### src/rtl/mem_bus_arbiter.sv
// Two-requester (icache/dcache) round-robin arbiter onto a single-outstanding
// memory bus. Reads return LINE_WORDS beats; dcache writes are single-beat.
module mem_bus_arbiter #(
    parameter int unsigned LINE_WORDS = 4
) (
    input  logic        clk,
    input  logic        rst,

    input  logic        ic_req,
    input  logic [31:0] ic_addr,
    output logic        ic_ack,
    output logic        ic_rvalid,
    output logic        ic_rlast,
    output logic [31:0] ic_rdata,

    input  logic        dc_req,
    input  logic        dc_we,
    input  logic [31:0] dc_addr,
    input  logic [31:0] dc_wdata,
    input  logic [3:0]  dc_wstrb,
    output logic        dc_ack,
    output logic        dc_rvalid,
    output logic        dc_rlast,
    output logic [31:0] dc_rdata,

    output logic        bus_req,
    output logic        bus_we,
    output logic [31:0] bus_addr,
    output logic [3:0]  bus_len,
    output logic [31:0] bus_wdata,
    output logic [3:0]  bus_wstrb,
    input  logic        bus_gnt,
    input  logic        bus_rvalid,
    input  logic [31:0] bus_rdata
);

    localparam int unsigned CNT_W    = (LINE_WORDS > 1) ? $clog2(LINE_WORDS) : 1;
    localparam logic [3:0]  READ_LEN = 4'(LINE_WORDS - 1);

    typedef enum logic [1:0] {
        IDLE = 2'd0,
        ADDR = 2'd1,
        DATA = 2'd2
    } state_t;

    state_t             state_q;
    state_t             state_d;
    logic               last_dc_q;   // 1: dcache won the most recent grant
    logic               owner_dc_q;  // 1: current transaction belongs to dcache
    logic [CNT_W-1:0]   beat_q;

    logic               grant_c;
    logic               win_dc_c;
    logic               beat_c;
    logic               last_beat_c;
    logic               win_we_c;

    // State register; reset abandons any transaction in flight.
    always_ff @(posedge clk or posedge rst) begin
        if (rst) begin
            state_q <= IDLE;
        end else begin
            state_q <= state_d;
        end
    end

    // Next-state, arbitration and beat qualification.
    always_comb begin
        state_d     = state_q;
        grant_c     = 1'b0;
        beat_c      = 1'b0;
        last_beat_c = 1'b0;
        // dcache wins unless icache is also asking and dcache had the last turn
        win_dc_c    = dc_req && (!ic_req || !last_dc_q);
        win_we_c    = win_dc_c && dc_we;

        unique case (state_q)
            IDLE: begin
                if (!rst && (ic_req || dc_req)) begin
                    grant_c = 1'b1;
                    state_d = ADDR;
                end
            end
            ADDR: begin
                if (bus_gnt) begin
                    state_d = DATA;
                end
            end
            DATA: begin
                if (bus_rvalid) begin
                    beat_c = 1'b1;
                    if (4'(beat_q) == bus_len) begin
                        last_beat_c = 1'b1;
                        state_d     = IDLE;
                    end
                end
            end
            default: begin
                state_d = IDLE;
            end
        endcase
    end

    // Grant capture, bus request payload, and beat counter.
    always_ff @(posedge clk or posedge rst) begin
        if (rst) begin
            last_dc_q  <= 1'b0;
            owner_dc_q <= 1'b0;
            beat_q     <= '0;
            bus_req    <= 1'b0;
            bus_we     <= 1'b0;
            bus_addr   <= '0;
            bus_len    <= '0;
            bus_wdata  <= '0;
            bus_wstrb  <= '0;
        end else begin
            if (grant_c) begin
                last_dc_q  <= win_dc_c;
                owner_dc_q <= win_dc_c;
                beat_q     <= '0;
                bus_req    <= 1'b1;
                bus_we     <= win_we_c;
                bus_addr   <= win_dc_c ? dc_addr : ic_addr;
                bus_len    <= win_we_c ? 4'd0 : READ_LEN;
                bus_wdata  <= win_we_c ? dc_wdata : 32'd0;
                bus_wstrb  <= win_we_c ? dc_wstrb : 4'd0;
            end else if (state_q == ADDR && bus_gnt) begin
                bus_req <= 1'b0;
            end

            if (beat_c) begin
                beat_q <= last_beat_c ? '0 : beat_q + CNT_W'(1);
            end
        end
    end

    // Requester-side handshake and same-cycle beat forwarding.
    always_comb begin
        ic_ack    = grant_c && !win_dc_c;
        dc_ack    = grant_c && win_dc_c;
        ic_rvalid = beat_c && !owner_dc_q;
        ic_rlast  = last_beat_c && !owner_dc_q;
        dc_rvalid = beat_c && owner_dc_q;
        dc_rlast  = last_beat_c && owner_dc_q;
        ic_rdata  = ic_rvalid ? bus_rdata : 32'd0;
        dc_rdata  = dc_rvalid ? bus_rdata : 32'd0;
    end

endmodule

### config.mk
export PLATFORM = ihp-sg13g2
export DESIGN_NAME = mem_bus_arbiter
export DESIGN_NICKNAME = d
export VERILOG_FILES = /design/src/rtl/mem_bus_arbiter.sv
export SDC_FILE = /design/constraint.sdc
export NUM_CORES = 1
export LEC_CHECK = 0
export BUFFER_PORTS_ARGS = -buffer_cell sg13g2_buf_2
export CAP_MARGIN = 20
export CORE_MARGIN = 30
export CORE_UTILIZATION = 40
export CTS_CLUSTER_SIZE = 6
export DETAILED_ROUTE_END_ITERATION = 6
export MAX_ROUTING_LAYER = Metal4
export PLACE_DENSITY_LB_ADDON = 0.12
export SLEW_MARGIN = 30
export SYNTH_ARGS = -nofsm -noshare
export SYNTH_HDL_FRONTEND = slang
export SYNTH_SLANG_ARGS = --single-unit
export TNS_END_PERCENT = 100
### constraint.sdc
create_clock -name clk -period 4.8 [get_ports clk]
set_input_delay 0.96 -clock clk [delete_from_list [all_inputs] [get_ports clk]]
set_output_delay 0.96 -clock clk [all_outputs]
set_load 0.01 [all_outputs]
After elaboration in Yosys (flattened, before gate mapping)
Cells that the tools add are included.
{"block": "word_totals", "register_bits": 79, "out_inout_bits": 144, "elab_cells": 60}
{"block": "op_classes", "addsub": 1, "n_eq_ne": 7, "n_mux": 23, "reduce_logical": 20}
{"cell": "$mux 32", "count": 4}
{"cell": "$mux 2", "count": 8}
{"cell": "$logic_and 1x1->1", "count": 10}
{"cell": "$mux 1", "count": 9}
{"cell": "$ne 2x2->1 const B", "count": 4}
{"cell": "$pmux 2 s3", "count": 1}
{"cell": "$eq 2x4->1", "count": 1}
{"cell": "$logic_not 1->1", "count": 4}
{"cell": "$mux 4", "count": 1}
{"cell": "$reduce_and 4->1", "count": 1}
{"cell": "$reduce_bool 2->1", "count": 2}
{"cell": "$add 2x1->2 const B", "count": 1}
{"cell": "$eq 2x1->1 const B", "count": 1}
{"cell": "$eq 2x2->1 const B", "count": 1}
{"cell": "$logic_not 2->1", "count": 1}
{"cell": "$logic_or 1x1->1", "count": 2}

Logic depth before layout (Yosys ltp)
Gate-level depths: netlist of run 1.
{"block": "depth", "word_depth": 6, "depth_mapped": 6, "depth_no_buf": 3}

Least setup slack after synthesis of run 1
No wires, ideal clock.
{"block": "synth_timing", "path_kind": "input to output", "from": "input bus_rvalid", "to": "output dc_rdata[16]", "t_arrival_ps": 1490, "required_ps": 3840, "slack_ps": 2350, "path_stages": 5, "path_buffers": 2, "cell_sequence": "nand3b_1 -> buf_2 -> nor2_2 -> buf_2 -> and2_1"}
{"block": "synth_between", "elab_chain_len": 4}
{"item": "start: declaration", "line": "33", "rtl": "input logic bus_rvalid,"}
{"item": "$mux 1", "line": "90", "rtl": "if (bus_rvalid) begin"}
{"item": "$mux 1", "line": "77", "rtl": "unique case (state_q)"}
{"item": "$logic_and 1x1->1", "line": "143", "rtl": "dc_rvalid = beat_c && owner_dc_q;"}
{"item": "named net dc_rvalid", "line": "22", "rtl": "output logic dc_rvalid,"}
{"item": "$mux 32", "line": "146", "rtl": "dc_rdata = dc_rvalid ? bus_rdata : 32'd0;"}
{"item": "end: declaration", "line": "24", "rtl": "output logic [31:0] dc_rdata,"}
The timed path passes the listed nets, and every way through them passes these cells.

Worst setup path in the final report of run 1
{"block": "layout_timing", "from": "input bus_rvalid", "to": "output dc_rdata[18]"}
{"block": "layout_between", "elab_chain_len": 4}
{"item": "$mux 1", "line": "90"}
{"item": "$mux 1", "line": "77"}
{"item": "$logic_and 1x1->1", "line": "143"}
{"item": "$mux 32", "line": "146"}
Every way passes these cells.

==> reports/metrics.yaml, run 1 <==
postCtsSetupRepairBufs: 0
via_count: 4642
max_cap_violation_count: 0
p_per_area_nw_per_um2: 243
min_path_type: "reg -> reg"
worst_slew_pin_slew_ps: 467
port_buffers: 280
critPathArrivalTime_ps: 2020
critical_path.startpoint_type: "primary input"
cts.repair.resized: 0
crit_path_max_fanout: 8
globalRoutemetal4Util_pct: 0.228
yosys_warnings: 1
synthCells: 471
clk-insertion-delay-late_ps: 330
die-height_um: 195
rr_startpoint: "state_q[0]"
tap-cell-count: 0
cp.required_ps: 3840
synth_sequential_area_ratio_pct: 50.7
via_count_of_the_first_global_routing_pass: 4895
ant_nets: 0
core_area_um2: 17800
cts_hold_buffers: 0
power.ir.vdd_worst_mv: 2.19
timing_max_transition_violations_final: 0
place_ws_ps: 1790
htree_num_levels: 4
grt_use_metal2_pct: 24.0
crit_type: "in -> out"
detailedRoute.firstIterationViolations: 277
global_route_metal3_usage_pct: 14.4
normalized_max_slew_margin_pct: 81.4
worst_hold_startpoint: "bus_wdata[24]"
run_status: "complete, but fails checks"
number_of_iterations_in_the_first_detailed_routing_pass: 4
cts_buffer_depth: 2
nFillCells: 1008
grt_usage_pct: 13.0
mappedNetlistArea_um2: 7340
placement_rows: 35
multi_input_comb_area_um2: 2900
skew_ps: 3.31
layout.area.seq_um2: 3720
grt_first_pass_wirelength_um: 39300
antenna-diode-count: 0
cts_made_buffers: 17
tritoncts_num_sinks: 76
die_w_um: 195
leakage_power_summed_over_all_cells_nw: 535
setup-violations-final: 0
final_layout_size_suffix_gt1_share_pct: 38.0
worst_hold_path.endpoint: "bus_wdata[24]"
capturing_element_type_of_the_critical_path: "primary output"
finalWorstPathRequiredPeriod_ps: 2980
failed_checks: "max-fanout violations"
initial_core_util_pct: 41.1
gr-total-overflow: 0
detail_route.vias_per_cell: 5.85
synth.lib_cells_used.distinct: 24
grt_setup_unrepaired: "false"
fanout_violations: 1
clkSlewWorstSetupHoldPaths_ps: 30
tritoncts: "built"
io_pins: 283
post-route-period-util_pct: 62.2
final_number_of_hold_violating_endpoints: 0
hold-path-cell-count: 2
final_nets: 931
syn_avg_cell_area_um2: 15.6
pin_count_of_the_biggest_net_entering_global_routing: 17
globalplace.congestion: 0.795
reg2reg_setup_slack_ps: 3130
area_delta_synth_final_pct: 40.8
die_area_um2: 38200
post-layout-total-power_mw: 2.51
clk_root_buffer_cell: "sg13g2_buf_4"
route.detailed.wl_per_inst_um: 34.7
top_usage_layer: "Metal2"
capture_instance_of_the_worst_register_to_register_path: "bus_wdata[1]"
setup_slack_ps: 1820
timing.fmax_mhz: 335
route.detailed.drc: 0
setup_tns_ps: 0
dp.final_hpwl_um: 23800
number_of_flip_flops_and_latches_in_the_synthesized_netlist: 76
r2r_cells: 8
initial_antenna_violation_count: 0
detail_route.wirelength_um: 27600
## flip-flops by register name (all words and copies together) (netlist names)
signal	cells
state_q	2
bus_addr	32
bus_wdata	32
bus_req	1
bus_we	1
bus_len	1
owner_dc_q	1
beat_q	2
bus_wstrb	4
## worst max-delay path: stages
cell	delay [ps]
sg13g2_buf_2	60
sg13g2_nand3b_1	230
sg13g2_nor2_2	200
sg13g2_buf_1	180
sg13g2_buf_1	170
sg13g2_and2_1	130
sg13g2_buf_2	90
## cell usage in the layout (no fill, tap or decap)
cell type        synthesis  layout
sg13g2_nand4_1          65      65
sg13g2_nor2_1            3       3
sg13g2_and3_1            2       2
sg13g2_dfrbpq_1         76      76
sg13g2_nand3b_1          2       2
sg13g2_or3_1             2       2
sg13g2_buf_4             6       1
sg13g2_nand2b_1          6       6
sg13g2_inv_1            40      44
sg13g2_buf_8             3      16
sg13g2_a21oi_1           1       1
sg13g2_buf_1            29      73
sg13g2_nor2b_1           3       3
sg13g2_tielo             1       2
sg13g2_a21o_1            3       3
sg13g2_o21ai_1         109     109
sg13g2_nor3_2            1       1
sg13g2_a22oi_1           2       2
sg13g2_nand2_2           1       1
sg13g2_buf_2            14     280
sg13g2_nand2_1           2       2
sg13g2_nor2_2            3       3
sg13g2_nand3_1          32      32
sg13g2_and2_1           65      65
## metrics by stage
| stage | hold slack, ps | cells | util [%] | cell area (um^2) |
|---|---|---|---|---|
| floorplan | 296 | 472 | - | 7350 |
| global placement | 280 | 773 | 55.6 | 9920 |
| detailed placement | 283 | 773 | 55.6 | 9920 |
| CTS | 292 | 794 | 57.9 | 10300 |
| global route | 301 | 794 | 57.9 | 10300 |
| finish | 291 | 794 | 57.9 | 10300 |
## worst max path at each step
stage | endpoint | from | slack, ps
after floorplan | beat_q[0] | rst | 2310
after global placement | dc_rdata[17] | bus_rvalid | 1880
after detailed placement | dc_rdata[18] | bus_rvalid | 1790
after CTS | dc_rdata[18] | bus_rvalid | 1790
after global routing | ic_rdata[6] | bus_rvalid | 1680
final | dc_rdata[18] | bus_rvalid | 1820
## Yosys cell counts, drive strengths merged
cell      n  share of area [%]
nand3    32                4.0
buf      52                6.7
or3       2               0.35
dfrbpq   76                 51
nand2b    6               0.74
and3      2               0.35
and2     65                8.0
nand3b    2               0.35
nor2b     3               0.37
tielo     1              0.099
a21oi     1               0.12
a21o      3               0.52
a22oi     2               0.30
o21ai   109                 13
nand4    65                9.6
nor3      1               0.22
nand2     3               0.35
inv      40                3.0
nor2      6               0.74
## where the power goes
group | switching [mW] | internal (mW)
combinational | 0.448 | 0.332
clock | 0.173 | 0.253
sequential | 0.0975 | 1.21
## metal layers
metal,wire (um),part of all wire [%]
Metal4,635,2.3
Metal3,12000,44
Metal5,0,0
Metal2,14900,54
## kinds of logic after synthesis
group | synth area share [%]
other | 0.0988
AO/OA/AOI/OAI | 14.4
buffers and inverters | 9.71
flip-flops | 50.7
AND/OR/NAND/NOR | 25.1
## cell type report
type                       count  area share [%]
clock inverter                 4           0.211
tie                            2           0.140
clock buffer                  17            3.79
sequential                    76            36.0
timing repair buffer         353            29.7
inverter                      40            2.11
multi-input combinational    302            28.0
No activity file was read; power rests on OpenSTA's default activity.
==> run 2, diff against run 1 <==
clock period = 2.6 ns   (was 4.8 ns; I/O delays follow)
==> run 2 against run 1 <==
The run still ends with max-fanout violations unresolved; sequential share of layout area is 0.14 points lower; critical endpoint is now dc_rdata[22]; total power is 85% higher; largest power group unchanged; highest routed layer unchanged; flip-flop and latch count stayed put; routed wire length is 1.2% higher; via count hardly changed; final cell count is 0.63% higher.
==> reports/metrics.yaml, run 2 (same netlist as run 1, synthesis figures left out) <==
run_status: "complete, but fails checks"
failed_checks: "max-fanout violations"
multi_input_comb_area_um2: 2900
critical-path-max-stage-delay_ps: 260
die_w_um: 195
layout.cells.most_common: "sg13g2_buf_2"
cts_buffer_depth: 2
grt_usage_pct: 13.2
skew_ps: 10.0
setup_tns_ps: 0
setup-violations-final: 0
port_buffers: 280
grt_setup_unrepaired: "false"
clk_root_buffer_cell: "sg13g2_buf_4"
leakage_power_summed_over_all_cells_nw: 523
via_count: 4640
via_count_of_the_first_global_routing_pass: 4882
layout.area.seq_um2: 3720
pin_count_of_the_biggest_net_entering_global_routing: 17
gr-total-overflow: 0
route.detailed.wl_per_inst_um: 34.9
capturing_element_type_of_the_critical_path: "primary output"
die_area_um2: 38200
worst_slew_pin_slew_ps: 496
power.ir.vdd_worst_mv: 5.54
dp.final_hpwl_um: 24000
critical_path.startpoint_type: "register"
path_cells: "nand3b_1, nor2_2, buf_1, buf_1, and2_1, buf_2"
clkSlewWorstSetupHoldPaths_ps: 30
initial_core_util_pct: 41.1
post-layout-total-power_mw: 4.64
cts.repair.resized: 0
worst_path_most_repeated_cell: "sg13g2_buf_1"
p_per_area_nw_per_um2: 447
final_number_of_hold_violating_endpoints: 0
postCtsSetupRepairBufs: 0
clk-insertion-delay-late_ps: 330
layout_common_cells: "sg13g2_buf_2, sg13g2_o21ai_1, sg13g2_dfrbpq_1, sg13g2_buf_1"
number_of_iterations_in_the_first_detailed_routing_pass: 4
post-route-period-util_pct: 82.1
hold-path-cell-count: 2
detail_route.vias_per_cell: 5.81
detailedRoute.firstIterationViolations: 283
cp.required_ps: 2080
final_nets: 936
tap-cell-count: 0
antenna-diode-count: 0
globalplace.congestion: 0.795
cts_made_buffers: 17
die-height_um: 195
crit_type: "reg -> out"
timing.fmax_mhz: 469
final_layout_size_suffix_gt1_share_pct: 38.0
critPathArrivalTime_ps: 1610
tritoncts: "built"
ant_nets: 0
reg2reg_setup_slack_ps: 1190
postPlaceCellArea_um2: 9960
worst_hold_path.endpoint: "bus_wdata[27]"
grt_first_pass_wirelength_um: 39800
r2r_cells: 5
cts_hold_buffers: 0
tritoncts_num_sinks: 76
finish.instance_area_um2: 10400
timing_max_transition_violations_final: 0
htree_num_levels: 4
detail_route.wirelength_um: 27900
initial_antenna_violation_count: 0
max_cap_violation_count: 0
finish.cell_count_without_fillers: 799
largestRegisters: "bus_addr x32, bus_wdata x32, bus_wstrb x4"
route.detailed.drc: 0
slowest_stage: "sg13g2_nand3b_1"
rr_startpoint: "state_q[0]"
fanout_violations: 1
normalized_max_slew_margin_pct: 80.2
area_delta_synth_final_pct: 41.3
core_area_um2: 17800
finalWorstPathRequiredPeriod_ps: 2130
io_pins: 283
nFillCells: 1053
crit_path_max_fanout: 8
worst_hold_startpoint: "bus_wdata[27]"
numPlacedInstances: 778
capture_instance_of_the_worst_register_to_register_path: "bus_wdata[23]"
min_path_type: "reg -> reg"
placement_rows: 35
run 2: changes by cell type in the layout (fill, tap and decap cells not counted):
cell          change
sg13g2_buf_1      +3
sg13g2_buf_2      +2
run 2: worst max-delay path: cells and delay by family, from the launching register on:
kind          cells  cell delay [ps]
buf+inv           3              460
simple gates      3              580
flops             1              240
run 2: per-layer routing:
metal | track usage [%] | wire [um] | vias to the layer above
Metal2 | 24.6 | 15600 | 2208
Metal4 | 0.114 | 525 | 0
Metal3 | 14.5 | 11800 | 84
Metal5 | - | 0 | -
Metal1 | - | - | 2348
run 2: power breakdown:
group / internal (mW) / total [mW] / switching, mW
sequential: 2.23 / 2.41 / 0.182
clock: 0.468 / 0.788 / 0.320
combinational: 0.617 / 1.44 / 0.828
total: 3.31 / 4.64 / 1.33
run 2: worst max-delay path by stage:
stage                from            to
2_1_floorplan         rst     beat_q[0]
3_3_place_gp   bus_rvalid  dc_rdata[17]
3_5_place_dp   bus_rvalid  dc_rdata[22]
4_1_cts        state_q[1]  dc_rdata[22]
5_1_grt        state_q[1]  dc_rdata[22]
6_report       state_q[1]  dc_rdata[22]
run 2: area by class of cell:
type	count	area share, %
Clock buffer	17	3.78
Inverter	40	2.10
Timing Repair Buffer	358	30.0
Clock inverter	4	0.210
Multi-Input combinational cell	302	27.9
Tie cell	2	0.140
Sequential cell	76	35.9
run 2: per-stage QoR:
stage | setup WS [ps] | util [%] | hold WS, ps
final | 466 | 58.2 | 290
after global routing | 302 | 58.2 | 303
after CTS | 450 | 58.2 | 293
after detailed placement | 488 | 55.8 | 283
after global placement | 554 | 55.8 | 280
after floorplan | 551 | - | 296
==> run 3, diff against run 2 <==
clock period = 1.8 ns   (was 2.6 ns; I/O delays follow)
==> run 3 against run 2 <==
Design area rose by 1.2%; critical path depth is 1 higher; routed wire length fell by 1.2%; first-iteration DRC count rose by 12%; the run still ends with max-fanout violations unresolved.
==> reports/metrics.yaml, run 3 (same netlist as run 1, synthesis figures left out) <==
route.detailed.wl_per_inst_um: 34.1
tritoncts: "built"
layout.cells.most_common: "sg13g2_buf_2"
final_nets: 946
critical_path.startpoint_type: "register"
via_count_of_the_first_global_routing_pass: 4778
path_cells: "nand3b_1, buf_1, nor2_2, buf_8, buf_8, and2_1, buf_2"
power.ir.vdd_worst_mv: 7.99
clk-insertion-delay-late_ps: 330
finalWorstPathRequiredPeriod_ps: 1710
crit_type: "reg -> out"
grt_usage_pct: 12.8
final_number_of_hold_violating_endpoints: 0
worst_hold_slack_ps: 177
area_delta_synth_final_pct: 43.1
final_core_util_pct: 58.9
placement_rows: 35
initial_core_util_pct: 41.1
grt_first_pass_wirelength_um: 38600
normalized_max_slew_margin_pct: 87.6
cts_made_buffers: 17
failed_checks: "max-fanout violations"
detail_route.wirelength_um: 27500
core_area_um2: 17800
ant_nets: 0
io_pins: 283
clkSlewWorstSetupHoldPaths_ps: 30
grt_setup_unrepaired: "true"
htree_num_levels: 4
nFillCells: 1038
critPathArrivalTime_ps: 1350
setup_slack_ps: 91.1
setup-violations-final: 0
leakage_power_summed_over_all_cells_nw: 519
largestRegisters: "bus_addr x32, bus_wdata x32, bus_wstrb x4"
pin_count_of_the_biggest_net_entering_global_routing: 17
postPlaceCellArea_um2: 10000
clk_root_buffer_cell: "sg13g2_buf_4"
post-route-period-util_pct: 94.9
max_cap_violation_count: 0
detailedRoute.firstIterationViolations: 316
numPlacedInstances: 785
hold-path-cell-count: 2
die_area_um2: 38200
timing.fmax_mhz: 585
layout_common_cells: "sg13g2_buf_2, sg13g2_o21ai_1, sg13g2_buf_1"
globalplace.congestion: 0.779
fanout_violations: 1
final_layout_size_suffix_gt1_share_pct: 39.1
cp.required_ps: 1440
tritoncts_num_sinks: 76
via_count: 4574
detail_route.vias_per_cell: 5.65
port_buffers: 280
number_of_iterations_in_the_first_detailed_routing_pass: 6
worst_path_most_repeated_cell: "sg13g2_buf_8"
place_ws_ps: 196
p_per_area_nw_per_um2: 642
initial_antenna_violation_count: 0
r2r_cells: 5
critical-path-max-stage-delay_ps: 240
worst_slew_pin_slew_ps: 312
die-height_um: 195
route.detailed.drc: 0
cts_buffer_depth: 2
finish.cell_count_without_fillers: 809
slowest_stage: "sg13g2_dfrbpq_1"
cts_hold_buffers: 0
tap-cell-count: 0
dp.final_hpwl_um: 23800
die_w_um: 195
min_path_type: "in -> reg"
skew_ps: 3.40
run_status: "complete, but fails checks"
finish.instance_area_um2: 10500
antenna-diode-count: 0
gr-total-overflow: 0
timing_max_transition_violations_final: 0
crit_path_max_fanout: 8
capturing_element_type_of_the_critical_path: "primary output"
-- run 3: cell types whose count changed in the layout (fill, tap and decap cells not counted) --
cell	change
sg13g2_buf_8	+2
sg13g2_dfrbpq_2	+1
sg13g2_buf_2	+7
sg13g2_inv_2	+1
sg13g2_buf_4	+1
sg13g2_dfrbpq_1	-1
sg13g2_inv_1	-1
-- run 3: area by class of cell --
type	count	area (um^2)	share of cell area [%]
Clock buffer	17	392	3.73
Clock inverter	4	21.8	0.207
Inverter	40	220	2.09
Multi-Input combinational cell	302	2900	27.6
Sequential cell	76	3720	35.5
Tie cell	2	14.5	0.138
Timing Repair Buffer	368	3240	30.8
-- run 3: metal layers --
metal   vias up  wire length, um  global-route usage [%]
Metal1     2365                -                       -
Metal2     2152            15400                    23.7
Metal3       57            11800                    14.3
Metal4        0              357                       0
Metal5        -                0                       -
-- run 3: worst paths after layout --
kind	from	end	slack [ps]
worst max-delay path	state_q[0]	ic_rdata[11]	90
worst min-delay path	dc_we	bus_len[0]	180
worst max register to register	state_q[0]	bus_wdata[1]	530
worst min register to register	bus_wdata[12]	bus_wdata[12]	290
max in group asynchronous	rst	bus_addr[22]	990
min in group asynchronous	rst	owner_dc_q	340
-- run 3: worst max-delay path: cells and delay by family, from the launching register on --
kind,cells,cell delay (ps)
AND/OR/NAND/NOR,3,400
flip-flops,1,240
buffers and inverters,4,400
-- run 3: timing repair --
| item | in CTS | in global routing |
|---|---|---|
| resized for setup | 0 | 7 |
| endpoints found under the setup margin | 0 | 31 |
| setup buffers | 0 | 3 |
-- run 3: power breakdown --
part | switching (mW) | internal, mW | total, mW
sequential | 0.249 | 3.22 | 3.47
combinational | 1.22 | 0.928 | 2.15
clock | 0.458 | 0.675 | 1.13
total | 1.93 | 4.82 | 6.75
-- run 3: through the flow --
stage,TNS (ps),power (mW)
final,0,6.75
after global routing,-72.5,7.09
after CTS,0,6.78
after detailed placement,0,5.64
after global placement,0,5.59
after floorplan,0,4.51
